## config.mk

```make
export PLATFORM = ihp-sg13g2
export DESIGN_NAME = gain_offset_cal_flat
export DESIGN_NICKNAME = d
export VERILOG_FILES = /design/src/rtl/gain_offset_cal_pkg.sv /design/src/rtl/gain_offset_cal_if.sv /design/src/rtl/restoring_divider.sv /design/src/rtl/gain_offset_cal.sv /design/src/flat_wrapper.sv
export SDC_FILE = /design/constraint.sdc
export NUM_CORES = 1
export LEC_CHECK = 0
export ABC_AREA = 0
export BUFFER_PORTS_ARGS = -buffer_cell sg13g2_buf_1
export CAP_MARGIN = 20
export CORE_MARGIN = 24
export CORE_UTILIZATION = 55
export CTS_CLUSTER_DIAMETER = 50
export DETAILED_ROUTE_END_ITERATION = 10
export PLACE_DENSITY_LB_ADDON = 0.15
export SLEW_MARGIN = 20
export SYNTH_ARGS = -nofsm -noshare
export SYNTH_HDL_FRONTEND = slang
export SYNTH_SLANG_ARGS = --single-unit
```

## constraint.sdc

```tcl
create_clock -name clk -period 7 [get_ports clk]
set_clock_uncertainty 0.15 [all_clocks]
set_input_delay 1.75 -clock clk [delete_from_list [all_inputs] [get_ports clk]]
set_output_delay 1.75 -clock clk [all_outputs]
set_load 0.01 [all_outputs]
```

## src/rtl/gain_offset_cal_pkg.sv

```systemverilog
// Shared types and helpers for the gain/offset calibration engine:
// FSM state encoding, target-span and gain-limit constants, offset clamp.
package gain_offset_cal_pkg;

  typedef logic [2:0] state_t;

  localparam state_t ST_IDLE    = 3'd0;
  localparam state_t ST_ACQUIRE = 3'd1;
  localparam state_t ST_DIVIDE  = 3'd2;
  localparam state_t ST_MULT    = 3'd3;
  localparam state_t ST_FINAL   = 3'd4;

  // Full symmetric output span of the downstream stage: 2^out_width - 2.
  function automatic int unsigned target_span(input int unsigned out_width);
    return (32'd1 << out_width) - 32'd2;
  endfunction

  // Largest gain that is still positive when read as a signed value.
  function automatic int unsigned max_gain(input int unsigned gain_width);
    return (32'd1 << (gain_width - 32'd1)) - 32'd1;
  endfunction

  function automatic logic signed [31:0] clamp_offset(input logic signed [31:0] raw,
                                                      input int unsigned    offset_width);
    logic signed [31:0] hi;
    logic signed [31:0] lo;
    hi = (32'sd1 <<< (offset_width - 32'd1)) - 32'sd1;
    lo = -(32'sd1 <<< (offset_width - 32'd1));
    if (raw > hi) return hi;
    if (raw < lo) return lo;
    return raw;
  endfunction

endpackage

```

## src/rtl/gain_offset_cal_if.sv

```systemverilog
// Sample-stream and result bundle of gain_offset_cal; the slave side is the
// calibration engine, the master side drives start and samples.
interface gain_offset_cal_if #(
  parameter int IN_WIDTH     = 8,
  parameter int GAIN_WIDTH   = 16,
  parameter int OFFSET_WIDTH = 8
);
  logic                           start;
  logic                           in_valid;
  logic signed [IN_WIDTH-1:0]     in_data;
  logic                           busy;
  logic                           done;
  logic                           cal_valid;
  logic                           degenerate;
  logic        [GAIN_WIDTH-1:0]   gain;
  logic signed [OFFSET_WIDTH-1:0] offset;

  modport master (
    output start, in_valid, in_data,
    input  busy, done, cal_valid, degenerate, gain, offset
  );

  modport slave (
    input  start, in_valid, in_data,
    output busy, done, cal_valid, degenerate, gain, offset
  );
endinterface

```

## src/rtl/restoring_divider.sv

```systemverilog
// Unsigned restoring divider, one quotient bit per cycle, latency DVD_W cycles
// after start_i. done_o marks the cycle of the last iteration.
module restoring_divider #(
  parameter int DVD_W = 16,
  parameter int DVS_W = 8
) (
  input  logic             clk,
  input  logic             rst,
  input  logic             start_i,
  input  logic [DVD_W-1:0] dividend_i,
  input  logic [DVS_W-1:0] divisor_i,
  output logic             done_o,
  output logic [DVD_W-1:0] quotient_o
);

  localparam int CNT_W = (DVD_W > 1) ? $clog2(DVD_W) : 1;

  logic             busy_q;
  logic [CNT_W-1:0] cnt_q;
  logic [DVS_W-1:0] rem_q;
  logic [DVS_W-1:0] rem_d;
  logic [DVS_W-1:0] dvs_q;
  logic [DVD_W-1:0] quo_q;
  logic [DVS_W:0]   partial;
  logic [DVS_W:0]   trial;
  logic             qbit;

  // quo_q shifts dividend bits out of its top while quotient bits enter below.
  always_comb begin
    partial = {rem_q, quo_q[DVD_W-1]};
    trial   = partial - {1'b0, dvs_q};
    qbit    = ~trial[DVS_W];
    rem_d   = qbit ? trial[DVS_W-1:0] : partial[DVS_W-1:0];
  end

  // NOTE: sequential state is written with <= so every flop samples pre-edge values.
  always_ff @(posedge clk) begin
    if (rst) begin
      busy_q <= 1'b0;
      cnt_q  <= '0;
      rem_q  <= '0;
      dvs_q  <= '0;
      quo_q  <= '0;
    end else if (start_i) begin
      busy_q <= 1'b1;
      cnt_q  <= '0;
      rem_q  <= '0;
      dvs_q  <= divisor_i;
      quo_q  <= dividend_i;
    end else if (busy_q) begin
      rem_q <= rem_d;
      quo_q <= {quo_q[DVD_W-2:0], qbit};
      cnt_q <= cnt_q + CNT_W'(1);
      if (cnt_q == CNT_W'(DVD_W - 1)) busy_q <= 1'b0;
    end
  end

  assign done_o     = busy_q && (cnt_q == CNT_W'(DVD_W - 1));
  assign quotient_o = quo_q;

endmodule

```

## src/rtl/gain_offset_cal.sv

```systemverilog
// Calibration engine: windowed min/max capture, then gain = TS<<R / span and
// a centring offset. Define GAIN_OFFSET_CAL_ROUND_EN to round the offset to nearest.
module gain_offset_cal
  import gain_offset_cal_pkg::*;
#(
  parameter int IN_WIDTH     = 8,
  parameter int GAIN_WIDTH   = 16,
  parameter int GAIN_RADIX   = 8,
  parameter int OFFSET_WIDTH = 8,
  parameter int OUT_WIDTH    = 8,
  parameter int WINDOW_LOG2  = 10
) (
  input logic             clk,
  input logic             rst,
  gain_offset_cal_if.slave bus
);

  localparam int D         = OUT_WIDTH + GAIN_RADIX;
  localparam int DIV_CNT_W = $clog2(D + 1);
  localparam int P_W       = IN_WIDTH + 1 + GAIN_WIDTH;
  localparam int RAW_W     = P_W + 1;

  localparam logic [D-1:0]          DIVIDEND = D'(target_span(OUT_WIDTH) << GAIN_RADIX);
  localparam logic [GAIN_WIDTH-1:0] GAIN_MAX = GAIN_WIDTH'(max_gain(GAIN_WIDTH));
  localparam logic [GAIN_WIDTH-1:0] UNITY    = GAIN_WIDTH'(32'd1 << GAIN_RADIX);

  state_t                         state_q, state_d;
  logic [WINDOW_LOG2-1:0]         smp_cnt_q, smp_cnt_d;
  logic [DIV_CNT_W-1:0]           div_cnt_q, div_cnt_d;
  logic signed [IN_WIDTH-1:0]     min_q, min_d, max_q, max_d;
  logic                           busy_q, busy_d, done_q, done_d;
  logic                           cal_valid_q, cal_valid_d, degen_q, degen_d;
  logic [GAIN_WIDTH-1:0]          gain_q, gain_d;
  logic signed [OFFSET_WIDTH-1:0] offset_q, offset_d;

  logic [IN_WIDTH-1:0]            span;
  logic                           span_zero;
  logic                           div_start;
  logic                           div_done;
  logic [D-1:0]                   quotient;
  logic [GAIN_WIDTH-1:0]          gain_sel;
  logic signed [IN_WIDTH:0]       sum;
  logic signed [P_W-1:0]          prod, prod_adj, shifted;
  logic signed [RAW_W-1:0]        raw;
  logic signed [OFFSET_WIDTH-1:0] offset_sel;

  // max >= min always holds, so the wrapped difference is the exact span.
  assign span      = IN_WIDTH'(max_q - min_q);
  assign span_zero = (span == '0);
  assign div_start = (state_q == ST_DIVIDE) && (div_cnt_q == '0) && !span_zero;

  restoring_divider #(
    .DVD_W (D),
    .DVS_W (IN_WIDTH)
  ) u_div (
    .clk        (clk),
    .rst        (rst),
    .start_i    (div_start),
    .dividend_i (DIVIDEND),
    .divisor_i  (span),
    .done_o     (div_done),
    .quotient_o (quotient)
  );

  always_comb begin
    if (span_zero)                      gain_sel = UNITY;
    else if (32'(quotient) > 32'(GAIN_MAX)) gain_sel = GAIN_MAX;
    else                                gain_sel = GAIN_WIDTH'(quotient);
  end

  assign sum  = (IN_WIDTH + 1)'(max_q) + (IN_WIDTH + 1)'(min_q);
  assign prod = P_W'(sum) * P_W'($signed({1'b0, gain_sel}));

`ifdef GAIN_OFFSET_CAL_ROUND_EN
  localparam logic signed [P_W-1:0] ROUND_BIAS = P_W'(2 ** GAIN_RADIX);
  assign prod_adj = prod + ROUND_BIAS;
`else
  assign prod_adj = prod;
`endif

  assign shifted    = prod_adj >>> (GAIN_RADIX + 1);
  assign raw        = span_zero ? -RAW_W'(min_q) : -RAW_W'(shifted);
  assign offset_sel = OFFSET_WIDTH'(clamp_offset(32'(raw), OFFSET_WIDTH));

  always_comb begin
    // NOTE: every _d starts from its _q so no path through the case infers a latch.
    state_d     = state_q;
    smp_cnt_d   = smp_cnt_q;
    div_cnt_d   = div_cnt_q;
    min_d       = min_q;
    max_d       = max_q;
    busy_d      = busy_q;
    done_d      = 1'b0;
    cal_valid_d = cal_valid_q;
    degen_d     = degen_q;
    gain_d      = gain_q;
    offset_d    = offset_q;
    case (state_q)
      ST_IDLE: begin
        if (bus.start) begin
          state_d   = ST_ACQUIRE;
          busy_d    = 1'b1;
          smp_cnt_d = '0;
        end
      end
      ST_ACQUIRE: begin
        if (bus.in_valid) begin
          smp_cnt_d = smp_cnt_q + WINDOW_LOG2'(1);
          if (smp_cnt_q == '0) begin
            min_d = bus.in_data;
            max_d = bus.in_data;
          end else begin
            if (bus.in_data < min_q) min_d = bus.in_data;
            if (bus.in_data > max_q) max_d = bus.in_data;
          end
          if (smp_cnt_q == '1) begin
            state_d   = ST_DIVIDE;
            div_cnt_d = '0;
          end
        end
      end
      ST_DIVIDE: begin
        // A zero span skips the divider but waits the same number of cycles.
        div_cnt_d = div_cnt_q + DIV_CNT_W'(1);
        if (span_zero ? (div_cnt_q == DIV_CNT_W'(D)) : div_done) state_d = ST_MULT;
      end
      ST_MULT: begin
        gain_d      = gain_sel;
        offset_d    = offset_sel;
        degen_d     = span_zero;
        done_d      = 1'b1;
        cal_valid_d = 1'b1;
        state_d     = ST_FINAL;
      end
      ST_FINAL: begin
        busy_d  = 1'b0;
        state_d = ST_IDLE;
      end
      default: state_d = ST_IDLE;
    endcase
  end

  always_ff @(posedge clk) begin
    if (rst) begin
      state_q     <= ST_IDLE;
      smp_cnt_q   <= '0;
      div_cnt_q   <= '0;
      min_q       <= '0;
      max_q       <= '0;
      busy_q      <= 1'b0;
      done_q      <= 1'b0;
      cal_valid_q <= 1'b0;
      degen_q     <= 1'b0;
      gain_q      <= UNITY;
      offset_q    <= '0;
    end else begin
      state_q     <= state_d;
      smp_cnt_q   <= smp_cnt_d;
      div_cnt_q   <= div_cnt_d;
      min_q       <= min_d;
      max_q       <= max_d;
      busy_q      <= busy_d;
      done_q      <= done_d;
      cal_valid_q <= cal_valid_d;
      degen_q     <= degen_d;
      gain_q      <= gain_d;
      offset_q    <= offset_d;
    end
  end

  assign bus.busy       = busy_q;
  assign bus.done       = done_q;
  assign bus.cal_valid  = cal_valid_q;
  assign bus.degenerate = degen_q;
  assign bus.gain       = gain_q;
  assign bus.offset     = offset_q;

endmodule

```

## src/flat_wrapper.sv

```systemverilog
// flat-port wrapper written by rule: the top's interface ports become plain ports
module gain_offset_cal_flat import gain_offset_cal_pkg::*;
#(
  parameter int IN_WIDTH     = 8,
  parameter int GAIN_WIDTH   = 16,
  parameter int GAIN_RADIX   = 8,
  parameter int OFFSET_WIDTH = 8,
  parameter int OUT_WIDTH    = 8,
  parameter int WINDOW_LOG2  = 10
)
  (clk, rst, bus_start, bus_in_valid, bus_in_data, bus_busy, bus_done, bus_cal_valid, bus_degenerate, bus_gain, bus_offset);
  gain_offset_cal_if #(.IN_WIDTH(IN_WIDTH), .GAIN_WIDTH(GAIN_WIDTH), .OFFSET_WIDTH(OFFSET_WIDTH)) bus_i ();
  input logic clk;
  input logic rst;
  input wire logic [$bits(bus_i.start)-1:0] bus_start;
  input wire logic [$bits(bus_i.in_valid)-1:0] bus_in_valid;
  input wire logic [$bits(bus_i.in_data)-1:0] bus_in_data;
  output wire logic [$bits(bus_i.busy)-1:0] bus_busy;
  output wire logic [$bits(bus_i.done)-1:0] bus_done;
  output wire logic [$bits(bus_i.cal_valid)-1:0] bus_cal_valid;
  output wire logic [$bits(bus_i.degenerate)-1:0] bus_degenerate;
  output wire logic [$bits(bus_i.gain)-1:0] bus_gain;
  output wire logic [$bits(bus_i.offset)-1:0] bus_offset;
  assign bus_i.start = bus_start;
  assign bus_i.in_valid = bus_in_valid;
  assign bus_i.in_data = bus_in_data;
  assign bus_busy = bus_i.busy;
  assign bus_done = bus_i.done;
  assign bus_cal_valid = bus_i.cal_valid;
  assign bus_degenerate = bus_i.degenerate;
  assign bus_gain = bus_i.gain;
  assign bus_offset = bus_i.offset;
  gain_offset_cal #(.IN_WIDTH(IN_WIDTH), .GAIN_WIDTH(GAIN_WIDTH), .GAIN_RADIX(GAIN_RADIX), .OFFSET_WIDTH(OFFSET_WIDTH), .OUT_WIDTH(OUT_WIDTH), .WINDOW_LOG2(WINDOW_LOG2)) u_core (.clk(clk), .rst(rst), .bus(bus_i));
endmodule
```

==> run_summary.xml, run 1 <==
<?xml version="1.0" encoding="UTF-8"?>
<metrics>
  <group name="placement">
    <metric name="place.port_buffers" unit="">38</metric>
    <metric name="dpl_cell_area" unit="um2">28000</metric>
    <metric name="inst_count_dp" unit="">2509</metric>
    <metric name="gp_congestion" unit="">0.568</metric>
    <metric name="dpl.hpwl" unit="um">55900</metric>
  </group>
  <group name="yosys">
    <metric name="post_synth_instance_area" unit="um2">29100</metric>
    <metric name="synth_top_cells_by_area" unit="">sg13g2_dfrbpq_1 16%, sg13g2_nor2_1 8.9%, sg13g2_xnor2_1 8.1%</metric>
    <metric name="synth_sequential_area_ratio" unit="%">16.5</metric>
    <metric name="flop_and_latch_count_out_of_synthesis" unit="">98</metric>
    <metric name="ys_types" unit="">42</metric>
    <metric name="postSynthCellCount" unit="">2553</metric>
    <metric name="synth.top_cells.by_count" unit="">357 x sg13g2_nor2_1, 224 x sg13g2_nand2_1, 203 x sg13g2_a21oi_1, 199 x sg13g2_o21ai_1, 192 x sg13g2_buf_1</metric>
    <metric name="synth_warnings" unit="">1</metric>
    <metric name="yosys_most_used_dff" unit="">sg13g2_dfrbpq_1</metric>
    <metric name="post-synth-top-count-cell" unit="">sg13g2_nor2_1</metric>
    <metric name="yosysTopAreaCell" unit="">sg13g2_dfrbpq_1</metric>
    <metric name="synth_largest_type_area_fraction" unit="%">16.5</metric>
    <metric name="post_synthesis_average_cell_area" unit="um2">11.4</metric>
  </group>
  <group name="global_route">
    <metric name="grt_first_pass_wirelength" unit="um">106000</metric>
    <metric name="initial_antenna_violation_count" unit="">0</metric>
    <metric name="grt_pass1_vias" unit="">16400</metric>
    <metric name="overflow" unit="">0</metric>
    <metric name="grt_usage" unit="%">11.4</metric>
    <metric name="grt_max_degree" unit="">17</metric>
  </group>
  <group name="clock_network">
    <metric name="clock_sinks" unit="">98</metric>
    <metric name="postCtsHoldBufs" unit="">0</metric>
    <metric name="cts.root.buffer_cell" unit="">sg13g2_buf_8</metric>
    <metric name="post_cts_setup_buffers" unit="">0</metric>
    <metric name="clkLatencyLatePin" unit="ns">0.30</metric>
    <metric name="clockBufferDepth" unit="">2</metric>
    <metric name="cts.htree.levels" unit="">4</metric>
    <metric name="clk_pin_slew_worst_paths" unit="ns">0.03</metric>
    <metric name="number_of_buffers_created_by_cts" unit="">17</metric>
    <metric name="post_cts.resized_instances" unit="">0</metric>
    <metric name="cts_tree" unit="">built</metric>
  </group>
  <group name="sta">
    <metric name="timing.fmax" unit="MHz">167</metric>
    <metric name="timing.final.max_slew_violations" unit="">0</metric>
    <metric name="timing.final.hold_violations" unit="">0</metric>
    <metric name="worst_slew_pin_slew" unit="ns">0.657</metric>
    <metric name="totalNegativeSetupSlack" unit="ns">0</metric>
    <metric name="final_period_minus_worst_setup_slack" unit="ns">5.97</metric>
    <metric name="grt_setup_unrepaired" unit="">false</metric>
    <metric name="final_min_period_over_clock_period" unit="%">85.3</metric>
    <metric name="drv_fanout" unit="">1</metric>
    <metric name="remaining_max_slew_budget_at_the_tightest_pin" unit="%">73.8</metric>
    <metric name="setup_viol_count_final" unit="">0</metric>
  </group>
  <group name="power_and_ir_drop">
    <metric name="power.ir.vdd_worst" unit="mV">1.92</metric>
    <metric name="fin_total_pwr" unit="uW">2180</metric>
    <metric name="power.density_cell_area" unit="nW/um2">75.6</metric>
    <metric name="p_leak" unit="uW">1.52</metric>
  </group>
  <group name="job">
    <metric name="cap_violations" unit="">0</metric>
  </group>
  <group name="worst_setup_path">
    <metric name="sort_of_element_at_the_end_of_the_critical_path" unit="">flip-flop</metric>
    <metric name="critical_path_required" unit="ns">7.00</metric>
    <metric name="timing.critical_path.from_type" unit="">flip-flop</metric>
    <metric name="timing.setup.critical_path_class" unit="">flip-flop to flip-flop</metric>
    <metric name="critPathArrivalTime" unit="ns">5.97</metric>
    <metric name="rr_endpoint" unit="">u_core.bus.offset[2]</metric>
    <metric name="cp_max_fo" unit="">8</metric>
    <metric name="ff2ff_setup_slack" unit="ns">1.03</metric>
    <metric name="worstRegToRegCells" unit="">26</metric>
    <metric name="worst_r2r_startpoint" unit="">u_core.min_q[0]</metric>
  </group>
  <group name="final_layout">
    <metric name="post_route_non_filler_standard_cell_count" unit="">2540</metric>
    <metric name="antennaDiodeCount" unit="">0</metric>
    <metric name="drive_gt1_share" unit="%">1.50</metric>
    <metric name="finish.instance_area" unit="um2">28800</metric>
    <metric name="area_growth" unit="%">-1.22</metric>
    <metric name="finish.net_count" unit="">2540</metric>
  </group>
  <group name="min_path">
    <metric name="hp-start" unit="">u_core.bus.cal_valid</metric>
    <metric name="hold_class" unit="">flip-flop to flip-flop</metric>
    <metric name="hold_ep" unit="">u_core.bus.cal_valid</metric>
    <metric name="worstHoldPathCells" unit="">2</metric>
  </group>
  <group name="floorplanning">
    <metric name="well_tap_cells" unit="">0</metric>
    <metric name="std_cell_rows" unit="">60</metric>
    <metric name="core_area" unit="um2">52100</metric>
    <metric name="start_util" unit="%">55.9</metric>
    <metric name="chipWidth" unit="um">278</metric>
    <metric name="design.portCount" unit="">40</metric>
    <metric name="design.die.area" unit="um2">77400</metric>
    <metric name="fp.dieH" unit="um">278</metric>
  </group>
  <group name="route">
    <metric name="post_drt_wl_per_cell" unit="um">26.8</metric>
    <metric name="route.detailed.drc" unit="">0</metric>
    <metric name="detail_route.iter0.violations" unit="">1389</metric>
    <metric name="routed_via_density" unit="">6.85</metric>
    <metric name="drtAntennaViolNets" unit="">0</metric>
    <metric name="dr.pass1.iters" unit="">5</metric>
    <metric name="routed_wl" unit="um">68100</metric>
    <metric name="vias" unit="">17400</metric>
  </group>
  <group name="status">
    <metric name="outcome" unit="">complete, but fails checks</metric>
    <metric name="violated_checks" unit="">fanout limit</metric>
  </group>
</metrics>
## where the power goes
group,switching [uW],internal [uW]
logic,560,277
clock network,196,348
registers,11.6,782
## per-layer routing
metal | global-route usage [%] | vias up | wire [um]
Metal2 | 27.5 | 7927 | 32300
Metal5 | 0 | - | 188
Metal4 | 0.946 | 25 | 5650
Metal1 | - | 8618 | -
Metal3 | 18.0 | 827 | 29900
## cell usage in the layout, fill, tap and decap left out
cell / Yosys / final
sg13g2_nor2_1: 357 / 357
sg13g2_nand2_1: 224 / 224
sg13g2_buf_1: 192 / 208
sg13g2_a21oi_1: 203 / 203
sg13g2_o21ai_1: 199 / 199
sg13g2_xnor2_1: 162 / 162
sg13g2_nand3_1: 98 / 98
sg13g2_dfrbpq_1: 98 / 98
sg13g2_tiehi: 1 / 98
sg13g2_a221oi_1: 83 / 83
sg13g2_inv_1: 67 / 81
sg13g2_a21o_1: 70 / 70
sg13g2_a22oi_1: 68 / 68
sg13g2_xor2_1: 65 / 65
sg13g2_and2_1: 61 / 61
sg13g2_nand2b_1: 58 / 58
sg13g2_or2_1: 55 / 55
sg13g2_nor3_1: 51 / 51
sg13g2_nand4_1: 49 / 49
sg13g2_mux2_1: 43 / 43
sg13g2_nor4_1: 40 / 40
sg13g2_nor2b_1: 37 / 37
sg13g2_or3_1: 24 / 24
sg13g2_and3_1: 22 / 22
sg13g2_or4_1: 16 / 16
sg13g2_nand3b_1: 16 / 16
sg13g2_buf_16: 2 / 16
sg13g2_and4_1: 15 / 15
sg13g2_nor4_2: 5 / 5
sg13g2_a21oi_2: 4 / 4
sg13g2_nor3_2: 3 / 3
sg13g2_nand2b_2: 2 / 2
sg13g2_inv_2: 2 / 2
sg13g2_or3_2: 1 / 1
sg13g2_or2_2: 1 / 1
sg13g2_nand2_2: 1 / 1
sg13g2_nor2b_2: 1 / 1
sg13g2_a21o_2: 1 / 1
sg13g2_tielo: 1 / 1
sg13g2_buf_8: 16 / 1
## sequential cells by signal, summed over array words and instances, names as in the netlist
| signal | flops |
|---|---|
| u_core.u_div.quotient_o | 16 |
| u_core.bus.offset | 8 |
| u_core.bus.gain | 15 |
| u_core.smp_cnt_q | 10 |
| u_core.bus.degenerate | 1 |
| u_core.div_cnt_q | 5 |
| u_core.u_div.cnt_q | 4 |
| u_core.state_q | 3 |
| u_core.u_div.dvs_q | 8 |
| u_core.bus.cal_valid | 1 |
| u_core.min_q | 8 |
| u_core.u_div.busy_q | 1 |
| u_core.bus.done | 1 |
| u_core.bus.busy | 1 |
| u_core.max_q | 8 |
| u_core.u_div.rem_q | 8 |
## how the worst max path moves through the flow
stage,startpoint,endpoint,slack (ns),depth (start not counted)
finish,u_core.min_q[0],u_core.bus.offset[2],1.03,26
CTS,u_core.min_q[0],u_core.bus.offset[2],1.16,27
detailed placement,u_core.max_q[0],u_core.bus.offset[2],1.19,28
global placement,u_core.max_q[0],u_core.bus.offset[2],1.37,29
floorplan,u_core.min_q[1],u_core.bus.offset[0],2.44,35
global route,u_core.max_q[1],u_core.bus.offset[2],0.49,27
## cells by family after synthesis
family | after synthesis | share of synthesized area, %
other cells | 2 | 0.0498
simple gates | 1137 | 34.1
mux | 43 | 2.68
flops | 98 | 16.5
buf+inv | 418 | 13.0
xor+xnor | 227 | 11.3
compound gates | 628 | 22.5
## critical path, cell delays in order (launching register included)
cell and delay [ns]:
sg13g2_dfrbpq_1 0.20, sg13g2_buf_1 0.17, sg13g2_nand2b_2 0.13, sg13g2_a221oi_1 0.33, sg13g2_nor3_1 0.15, sg13g2_or4_1 0.24, sg13g2_a221oi_1 0.41, sg13g2_nand2_1 0.40
sg13g2_a221oi_1 0.48, sg13g2_a21oi_1 0.22, sg13g2_a221oi_1 0.21, sg13g2_nor2_1 0.14, sg13g2_xnor2_1 0.19, sg13g2_xnor2_1 0.13, sg13g2_o21ai_1 0.30, sg13g2_nand2_1 0.23
sg13g2_nand2b_2 0.16, sg13g2_a221oi_1 0.21, sg13g2_nand2_2 0.10, sg13g2_o21ai_1 0.21, sg13g2_a21oi_2 0.12, sg13g2_mux2_1 0.14, sg13g2_or3_1 0.18, sg13g2_or4_1 0.21
sg13g2_a21o_1 0.12, sg13g2_o21ai_1 0.14, sg13g2_a221oi_1 0.16
## through the flow
step	util (%)	hold WS (ns)	setup WS, ns
after floorplan	-	0.140	2.44
after global placement	53.6	0.131	1.37
after detailed placement	53.6	0.135	1.19
after CTS	55.2	0.145	1.16
after global routing	55.2	0.162	0.489
final	55.2	0.138	1.03
## area by class of cell
class / count / area (um2)
Inverter: 69 / 379
Sequential cell: 98 / 4800
Clock inverter: 14 / 76.2
Fill cell: 3251 / 23400
Tie cell: 99 / 719
Timing Repair Buffer: 208 / 1510
Multi-Input combinational cell: 2035 / 20600
Clock buffer: 17 / 749
No activity file was read; power rests on OpenSTA's default activity.
==> inputs of run 2 (changes only) <==
CORE_ASPECT_RATIO = 1.75   (was not set)
==> run 2 against run 1 <==
Net effect: the run still ends with fanout limit unresolved; largest power group unchanged; sequential share of layout area about the same; register-to-register slack worse by 0.03 ns; non-clock buffer count unchanged; flip-flop and latch count unchanged; clock-buffer cell count is the same; via count increased by 2.7%; final cell count stayed put.
==> run_summary.xml, run 2 (synthesized netlist as in run 1, its figures left out) <==
<?xml version="1.0" encoding="UTF-8"?>
<metrics>
  <group name="floorplanning">
    <metric name="well_tap_cells" unit="">0</metric>
    <metric name="design.die.area" unit="um2">78300</metric>
    <metric name="start_util" unit="%">56.2</metric>
    <metric name="std_cell_rows" unit="">79</metric>
    <metric name="design.portCount" unit="">40</metric>
    <metric name="fp.dieH" unit="um">353</metric>
    <metric name="chipWidth" unit="um">222</metric>
    <metric name="core_area" unit="um2">51900</metric>
  </group>
  <group name="route">
    <metric name="vias" unit="">17900</metric>
    <metric name="wirelength_metal2" unit="um">35100</metric>
    <metric name="routed_via_density" unit="">7.03</metric>
    <metric name="wl_metal4" unit="um">11300</metric>
    <metric name="drtAntennaViolNets" unit="">0</metric>
    <metric name="detail_route.iter0.violations" unit="">1662</metric>
    <metric name="detailroute.wirelength.metal3" unit="um">23900</metric>
    <metric name="dr.pass1.iters" unit="">5</metric>
    <metric name="routed_wl" unit="um">70500</metric>
    <metric name="route.detailed.drc" unit="">0</metric>
    <metric name="post_drt_wl_per_cell" unit="um">27.7</metric>
  </group>
  <group name="min_path">
    <metric name="hold_class" unit="">flip-flop to flip-flop</metric>
    <metric name="hold_ep" unit="">u_core.bus.cal_valid</metric>
    <metric name="worstHoldPathCells" unit="">2</metric>
    <metric name="hp-start" unit="">u_core.bus.cal_valid</metric>
  </group>
  <group name="clock_network">
    <metric name="post_cts.resized_instances" unit="">0</metric>
    <metric name="clock_sinks" unit="">98</metric>
    <metric name="cts.root.buffer_cell" unit="">sg13g2_buf_16</metric>
    <metric name="clkLatencyLatePin" unit="ns">0.23</metric>
    <metric name="post_cts_setup_buffers" unit="">0</metric>
    <metric name="number_of_buffers_created_by_cts" unit="">17</metric>
    <metric name="clk_pin_slew_worst_paths" unit="ns">0.03</metric>
    <metric name="cts_tree" unit="">built</metric>
    <metric name="postCtsHoldBufs" unit="">0</metric>
    <metric name="clockBufferDepth" unit="">2</metric>
    <metric name="cts.htree.levels" unit="">4</metric>
  </group>
  <group name="sta">
    <metric name="final_period_minus_worst_setup_slack" unit="ns">6.00</metric>
    <metric name="worst_slew_pin_slew" unit="ns">0.754</metric>
    <metric name="timing.fmax" unit="MHz">167</metric>
    <metric name="setup_viol_count_final" unit="">0</metric>
    <metric name="totalNegativeSetupSlack" unit="ns">0</metric>
    <metric name="grt_setup_unrepaired" unit="">false</metric>
    <metric name="timing.final.max_slew_violations" unit="">0</metric>
    <metric name="timing.final.hold_violations" unit="">0</metric>
    <metric name="final_min_period_over_clock_period" unit="%">85.8</metric>
    <metric name="drv_fanout" unit="">1</metric>
    <metric name="remaining_max_slew_budget_at_the_tightest_pin" unit="%">69.9</metric>
  </group>
  <group name="worst_setup_path">
    <metric name="rr_endpoint" unit="">u_core.bus.offset[3]</metric>
    <metric name="critPathArrivalTime" unit="ns">5.93</metric>
    <metric name="sort_of_element_at_the_end_of_the_critical_path" unit="">flip-flop</metric>
    <metric name="cp_slowest_cell" unit="">sg13g2_a221oi_1</metric>
    <metric name="worstRegToRegCells" unit="">28</metric>
    <metric name="cp-startpoint" unit="">u_core.min_q[0]</metric>
    <metric name="worst_r2r_startpoint" unit="">u_core.min_q[0]</metric>
    <metric name="ff2ff_setup_slack" unit="ns">1.0</metric>
    <metric name="timing.setup.critical_path_class" unit="">flip-flop to flip-flop</metric>
    <metric name="critical_path_required" unit="ns">6.93</metric>
    <metric name="timing.critical_path.from_type" unit="">flip-flop</metric>
    <metric name="crit_path_max_incr_delay" unit="ns">0.41</metric>
    <metric name="cp_max_fo" unit="">8</metric>
  </group>
  <group name="power_and_ir_drop">
    <metric name="power.ir.vdd_worst" unit="mV">3.30</metric>
    <metric name="power.density_cell_area" unit="nW/um2">75.7</metric>
    <metric name="fin_total_pwr" unit="uW">2180</metric>
    <metric name="p_leak" unit="uW">1.52</metric>
  </group>
  <group name="placement">
    <metric name="dpl.hpwl" unit="um">58600</metric>
    <metric name="inst_count_dp" unit="">2509</metric>
    <metric name="gp_congestion" unit="">0.596</metric>
    <metric name="place.port_buffers" unit="">38</metric>
  </group>
  <group name="final_layout">
    <metric name="most_common_cell_after_layout_fill_and_taps_aside" unit="">sg13g2_nor2_1</metric>
    <metric name="post_route_non_filler_standard_cell_count" unit="">2540</metric>
    <metric name="antennaDiodeCount" unit="">0</metric>
    <metric name="drive_gt1_share" unit="%">1.54</metric>
    <metric name="num-fill-cells" unit="">3184</metric>
    <metric name="area_growth" unit="%">-1.14</metric>
    <metric name="mostFrequentLayoutCells" unit="">357 x sg13g2_nor2_1, 224 x sg13g2_nand2_1, 207 x sg13g2_buf_1, 203 x sg13g2_a21oi_1, 199 x sg13g2_o21ai_1</metric>
    <metric name="finish.net_count" unit="">2540</metric>
    <metric name="largest_register_ffs" unit="">16</metric>
  </group>
  <group name="global_route">
    <metric name="grt_pass1_vias" unit="">16100</metric>
    <metric name="overflow" unit="">0</metric>
    <metric name="initial_antenna_violation_count" unit="">0</metric>
    <metric name="grt_first_pass_wirelength" unit="um">107000</metric>
    <metric name="grt_usage" unit="%">11.9</metric>
    <metric name="grt_max_degree" unit="">17</metric>
  </group>
  <group name="job">
    <metric name="cap_violations" unit="">0</metric>
  </group>
  <group name="status">
    <metric name="outcome" unit="">complete, but fails checks</metric>
    <metric name="violated_checks" unit="">fanout limit</metric>
  </group>
</metrics>
==> run 2: cell type report <==
type,count,area (um2),share of cell area (%)
clock buffer,17,771,2.68
clock inverter,14,76.2,0.264
inverter,69,379,1.32
multi-input combinational,2035,20600,71.3
sequential,98,4800,16.7
tie,99,719,2.49
timing repair buffer,208,1510,5.25
==> run 2: where the power goes <==
part	internal (uW)	switching (uW)
Combinational	277	558
Clock	357	195
Sequential	783	11.5
Total	1420	764
==> run 2: per-stage QoR <==
step	hold WS, ns	worst slack [ns]	instance area, um2	util [%]
5_1_grt	0.168	0.506	28800	55.5
3_5_place_dp	0.138	1.10	28000	53.9
4_1_cts	0.147	1.12	28800	55.5
6_report	0.138	0.997	28800	55.5
3_3_place_gp	0.127	1.33	28000	53.9
2_1_floorplan	0.140	2.44	29800	-
==> run 2: how the worst max path moves through the flow <==
| stage | to | slack [ns] | cells past startpoint |
|---|---|---|---|
| after floorplan | u_core.bus.offset[0] | 2.44 | 35 |
| after CTS | u_core.bus.offset[4] | 1.12 | 28 |
| after global placement | u_core.bus.offset[0] | 1.33 | 25 |
| after global routing | u_core.bus.offset[4] | 0.51 | 28 |
| after detailed placement | u_core.bus.offset[3] | 1.10 | 28 |
| final | u_core.bus.offset[3] | 1.0 | 28 |
==> run 2: metal layers <==
layer	global-route usage, %	share of wire (%)
Metal5	0	0.20
Metal4	3.48	16
Metal3	14.2	34
Metal2	32.2	50
==> run 2: critical path: cells and delay by family (launching register included) <==
| family | cells | cell delay [ns] |
|---|---|---|
| AOI/OAI and AO/OA | 9 | 1.82 |
| muxes | 2 | 0.33 |
| xor gates and xnor gates | 3 | 0.83 |
| and+or+nand+nor | 10 | 1.81 |
| DFF | 1 | 0.21 |
| buffers and inverters | 4 | 0.70 |
==> inputs of run 3 (changes only) <==
SYNTH_HIERARCHICAL = 1   (was not set)
==> run 3 against run 2 <==
Net effect: the run still ends with fanout limit unresolved; final area grew 2.8%; flip-flop and latch count is the same; die area is essentially flat; clock power is essentially flat; wire length grew 5.1%; via count grew 5.0%; setup slack lost 0.18 ns; synthesized area is essentially flat; worst hold slack gained 0.011 ns; critical path depth grew 1; utilization grew 1.6 points; largest cell class unchanged; largest power group is now sequential cells.
==> run_summary.xml, run 3 <==
<?xml version="1.0" encoding="UTF-8"?>
<metrics>
  <group name="yosys">
    <metric name="synth.top_cells.by_count" unit="">302 x sg13g2_nor2_1, 275 x sg13g2_nand2_1, 222 x sg13g2_buf_1, 203 x sg13g2_a21oi_1, 173 x sg13g2_o21ai_1</metric>
    <metric name="synth_largest_type_area_fraction" unit="%">16.5</metric>
    <metric name="post-synth-top-count-cell" unit="">sg13g2_nor2_1</metric>
    <metric name="ys_types" unit="">44</metric>
    <metric name="synth_top_cells_by_area" unit="">sg13g2_dfrbpq_1 16%, sg13g2_nor2_1 7.5%, sg13g2_xnor2_1 6.9%</metric>
    <metric name="flop_and_latch_count_out_of_synthesis" unit="">98</metric>
    <metric name="yosys_most_used_dff" unit="">sg13g2_dfrbpq_1</metric>
    <metric name="postSynthCellCount" unit="">2574</metric>
    <metric name="yosysTopAreaCell" unit="">sg13g2_dfrbpq_1</metric>
    <metric name="post_synth_instance_area" unit="um2">29100</metric>
    <metric name="synth_sequential_area_ratio" unit="%">16.5</metric>
    <metric name="synth_warnings" unit="">5</metric>
    <metric name="post_synthesis_average_cell_area" unit="um2">11.3</metric>
  </group>
  <group name="status">
    <metric name="violated_checks" unit="">fanout limit</metric>
    <metric name="outcome" unit="">complete, but fails checks</metric>
  </group>
  <group name="power_and_ir_drop">
    <metric name="p_sw" unit="uW">679</metric>
    <metric name="power_frac_comb" unit="%">34.8</metric>
    <metric name="share_seq_of_total_power" unit="%">38.4</metric>
    <metric name="power.density_cell_area" unit="nW/um2">69.1</metric>
    <metric name="p_int" unit="uW">1370</metric>
    <metric name="power.ir.vdd_worst" unit="mV">5.19</metric>
    <metric name="p_leak" unit="uW">1.47</metric>
    <metric name="power.share.clock" unit="%">26.9</metric>
    <metric name="switching_share" unit="%">33.2</metric>
  </group>
  <group name="global_route">
    <metric name="grt_usage" unit="%">12.4</metric>
    <metric name="initial_antenna_violation_count" unit="">0</metric>
    <metric name="grt_max_degree" unit="">17</metric>
    <metric name="grt_pass1_vias" unit="">16700</metric>
    <metric name="overflow" unit="">0</metric>
    <metric name="grt_first_pass_wirelength" unit="um">113000</metric>
  </group>
  <group name="sta">
    <metric name="setup_viol_count_final" unit="">0</metric>
    <metric name="holdWs" unit="ns">0.150</metric>
    <metric name="finalWorstSetupSlack" unit="ns">0.817</metric>
    <metric name="timing.final.hold_violations" unit="">0</metric>
    <metric name="final_period_minus_worst_setup_slack" unit="ns">6.18</metric>
    <metric name="remaining_max_slew_budget_at_the_tightest_pin" unit="%">76.3</metric>
    <metric name="totalNegativeSetupSlack" unit="ns">0</metric>
    <metric name="timing.final.max_slew_violations" unit="">0</metric>
    <metric name="final_min_period_over_clock_period" unit="%">88.3</metric>
    <metric name="drv_fanout" unit="">1</metric>
    <metric name="timing.fmax" unit="MHz">162</metric>
    <metric name="grt_setup_unrepaired" unit="">false</metric>
    <metric name="worst_slew_pin_slew" unit="ns">0.594</metric>
  </group>
  <group name="clock_network">
    <metric name="clock_sinks" unit="">98</metric>
    <metric name="post_cts_setup_buffers" unit="">0</metric>
    <metric name="cts.htree.levels" unit="">4</metric>
    <metric name="cts.root.buffer_cell" unit="">sg13g2_buf_16</metric>
    <metric name="number_of_buffers_created_by_cts" unit="">17</metric>
    <metric name="post_cts.resized_instances" unit="">0</metric>
    <metric name="clkLatencyLatePin" unit="ns">0.24</metric>
    <metric name="clk_pin_slew_worst_paths" unit="ns">0.03</metric>
    <metric name="cts_tree" unit="">built</metric>
    <metric name="postCtsHoldBufs" unit="">0</metric>
    <metric name="clockBufferDepth" unit="">2</metric>
  </group>
  <group name="min_path">
    <metric name="worstHoldPathCells" unit="">2</metric>
    <metric name="hp-start" unit="">u_core/bus.cal_valid</metric>
    <metric name="hold_class" unit="">flip-flop to flip-flop</metric>
    <metric name="hold_ep" unit="">u_core/bus.cal_valid</metric>
  </group>
  <group name="route">
    <metric name="drtAntennaViolNets" unit="">0</metric>
    <metric name="detailroute.wirelength.metal3" unit="um">24200</metric>
    <metric name="detail_route.iter0.violations" unit="">1842</metric>
    <metric name="route.detailed.drc" unit="">0</metric>
    <metric name="routed_via_density" unit="">7.10</metric>
    <metric name="wirelength_metal2" unit="um">37700</metric>
    <metric name="wl_metal4" unit="um">12000</metric>
    <metric name="post_drt_wl_per_cell" unit="um">28.0</metric>
    <metric name="routed_wl" unit="um">74000</metric>
    <metric name="dr.pass1.iters" unit="">5</metric>
    <metric name="vias" unit="">18800</metric>
  </group>
  <group name="floorplanning">
    <metric name="well_tap_cells" unit="">0</metric>
    <metric name="chipWidth" unit="um">222</metric>
    <metric name="design.portCount" unit="">40</metric>
    <metric name="fp.dieH" unit="um">353</metric>
    <metric name="design.die.area" unit="um2">78300</metric>
    <metric name="start_util" unit="%">56.2</metric>
    <metric name="std_cell_rows" unit="">79</metric>
    <metric name="core_area" unit="um2">51900</metric>
  </group>
  <group name="worst_setup_path">
    <metric name="rr_endpoint" unit="">u_core/bus.offset[2]</metric>
    <metric name="critical_path_required" unit="ns">6.92</metric>
    <metric name="worstRegToRegCells" unit="">29</metric>
    <metric name="timing.critical_path.from_type" unit="">flip-flop</metric>
    <metric name="cp_slowest_cell" unit="">sg13g2_a221oi_1</metric>
    <metric name="critical_path.most_common_cell" unit="">sg13g2_xnor2_1</metric>
    <metric name="critPathArrivalTime" unit="ns">6.10</metric>
    <metric name="ff2ff_setup_slack" unit="ns">0.82</metric>
    <metric name="sort_of_element_at_the_end_of_the_critical_path" unit="">flip-flop</metric>
    <metric name="crit_path_max_incr_delay" unit="ns">0.48</metric>
    <metric name="cp_max_fo" unit="">8</metric>
    <metric name="timing.setup.critical_path_class" unit="">flip-flop to flip-flop</metric>
    <metric name="worst_r2r_startpoint" unit="">u_core/max_q[1]</metric>
  </group>
  <group name="placement">
    <metric name="placement.setup.worst_slack" unit="ns">1.06</metric>
    <metric name="gp_congestion" unit="">0.605</metric>
    <metric name="place.port_buffers" unit="">38</metric>
    <metric name="dpl.hpwl" unit="um">61900</metric>
  </group>
  <group name="final_layout">
    <metric name="largest_register_ffs" unit="">16</metric>
    <metric name="most_common_cell_after_layout_fill_and_taps_aside" unit="">sg13g2_nor2_1</metric>
    <metric name="area_growth" unit="%">1.63</metric>
    <metric name="final_core_utilization" unit="%">57.1</metric>
    <metric name="finish.net_count" unit="">2643</metric>
    <metric name="antennaDiodeCount" unit="">0</metric>
    <metric name="mostFrequentLayoutCells" unit="">302 x sg13g2_nor2_1, 275 x sg13g2_nand2_1, 252 x sg13g2_buf_1, 203 x sg13g2_a21oi_1, 173 x sg13g2_o21ai_1</metric>
    <metric name="drive_gt1_share" unit="%">1.85</metric>
  </group>
  <group name="job">
    <metric name="cap_violations" unit="">0</metric>
  </group>
</metrics>
## run 3: cell types whose count changed after synthesis, sizes merged, moves of 12 or more
cell	delta
nor2	-53
nand2	+52
nand3	+39
nor3	+26
o21ai	-26
xnor2	-23
buf	-22
nand4	+12
## run 3: final cells by class
class / instances / area [um2]
clock inverters: 14 / 76.2
multi-input cells: 2085 / 21000
tie cells: 115 / 835
flip-flops and latches: 98 / 4800
repair buffers: 253 / 1840
clock buffers: 17 / 771
inverters: 61 / 334
fillers: 3160 / 22300
## run 3: cell families (layout without fill, tap and decap cells)
| family | Yosys count | after routing | synth area share, % |
|---|---|---|---|
| AO/OA/AOI/OAI | 608 | 608 | 22.0 |
| XOR/XNOR | 205 | 205 | 10.2 |
| buffers and inverters | 388 | 345 | 11.5 |
| flip-flops | 98 | 98 | 16.5 |
| multiplexers | 43 | 43 | 2.71 |
| other | 3 | 115 | 0.0747 |
| AND/OR/NAND/NOR | 1229 | 1229 | 37.0 |
## run 3: metrics by stage
| stage | total power [uW] | cells | instance area (um2) |
|---|---|---|---|
| floorplan | 1350 | 2686 | 30000 |
| global placement | 1470 | 2612 | 28800 |
| detailed placement | 1490 | 2612 | 28800 |
| CTS | 2040 | 2643 | 29600 |
| global route | 2140 | 2643 | 29600 |
| finish | 2050 | 2643 | 29600 |
## run 3: how the worst max path moves through the flow
stage	to	start	depth (start not counted)
finish	u_core/bus.offset[2]	u_core/max_q[1]	29
global route	u_core/bus.offset[2]	u_core/max_q[1]	29
CTS	u_core/bus.offset[2]	u_core/max_q[1]	29
detailed placement	u_core/bus.offset[2]	u_core/max_q[1]	29
global placement	u_core/bus.offset[1]	u_core/max_q[2]	28
floorplan	u_core/bus.offset[6]	u_core/min_q[1]	35
## run 3: routing by layer
metal	vias up	GRT usage [%]	part of all wire (%)
Metal1	8957	-	-
Metal4	36	3.29	16
Metal3	1302	13.9	33
Metal2	8462	35.0	51
Metal5	-	0	0.15
## run 3: critical path: cells and delay by family (launching register included)
family | cells | cell delay [ns]
flip-flops | 1 | 0.22
AND/OR/NAND/NOR | 7 | 1.34
AO/OA/AOI/OAI | 11 | 2.39
XOR/XNOR | 7 | 1.10
buffers and inverters | 4 | 0.80
## run 3: power groups by stage
stage / combinational (uW) / clock (uW) / sequential (uW)
after global placement: 680 / 0 / 791
after global routing: 774 / 580 / 786
final: 712 / 550 / 785
after CTS: 696 / 560 / 785
after detailed placement: 694 / 0 / 792
after floorplan: 563 / 0 / 787
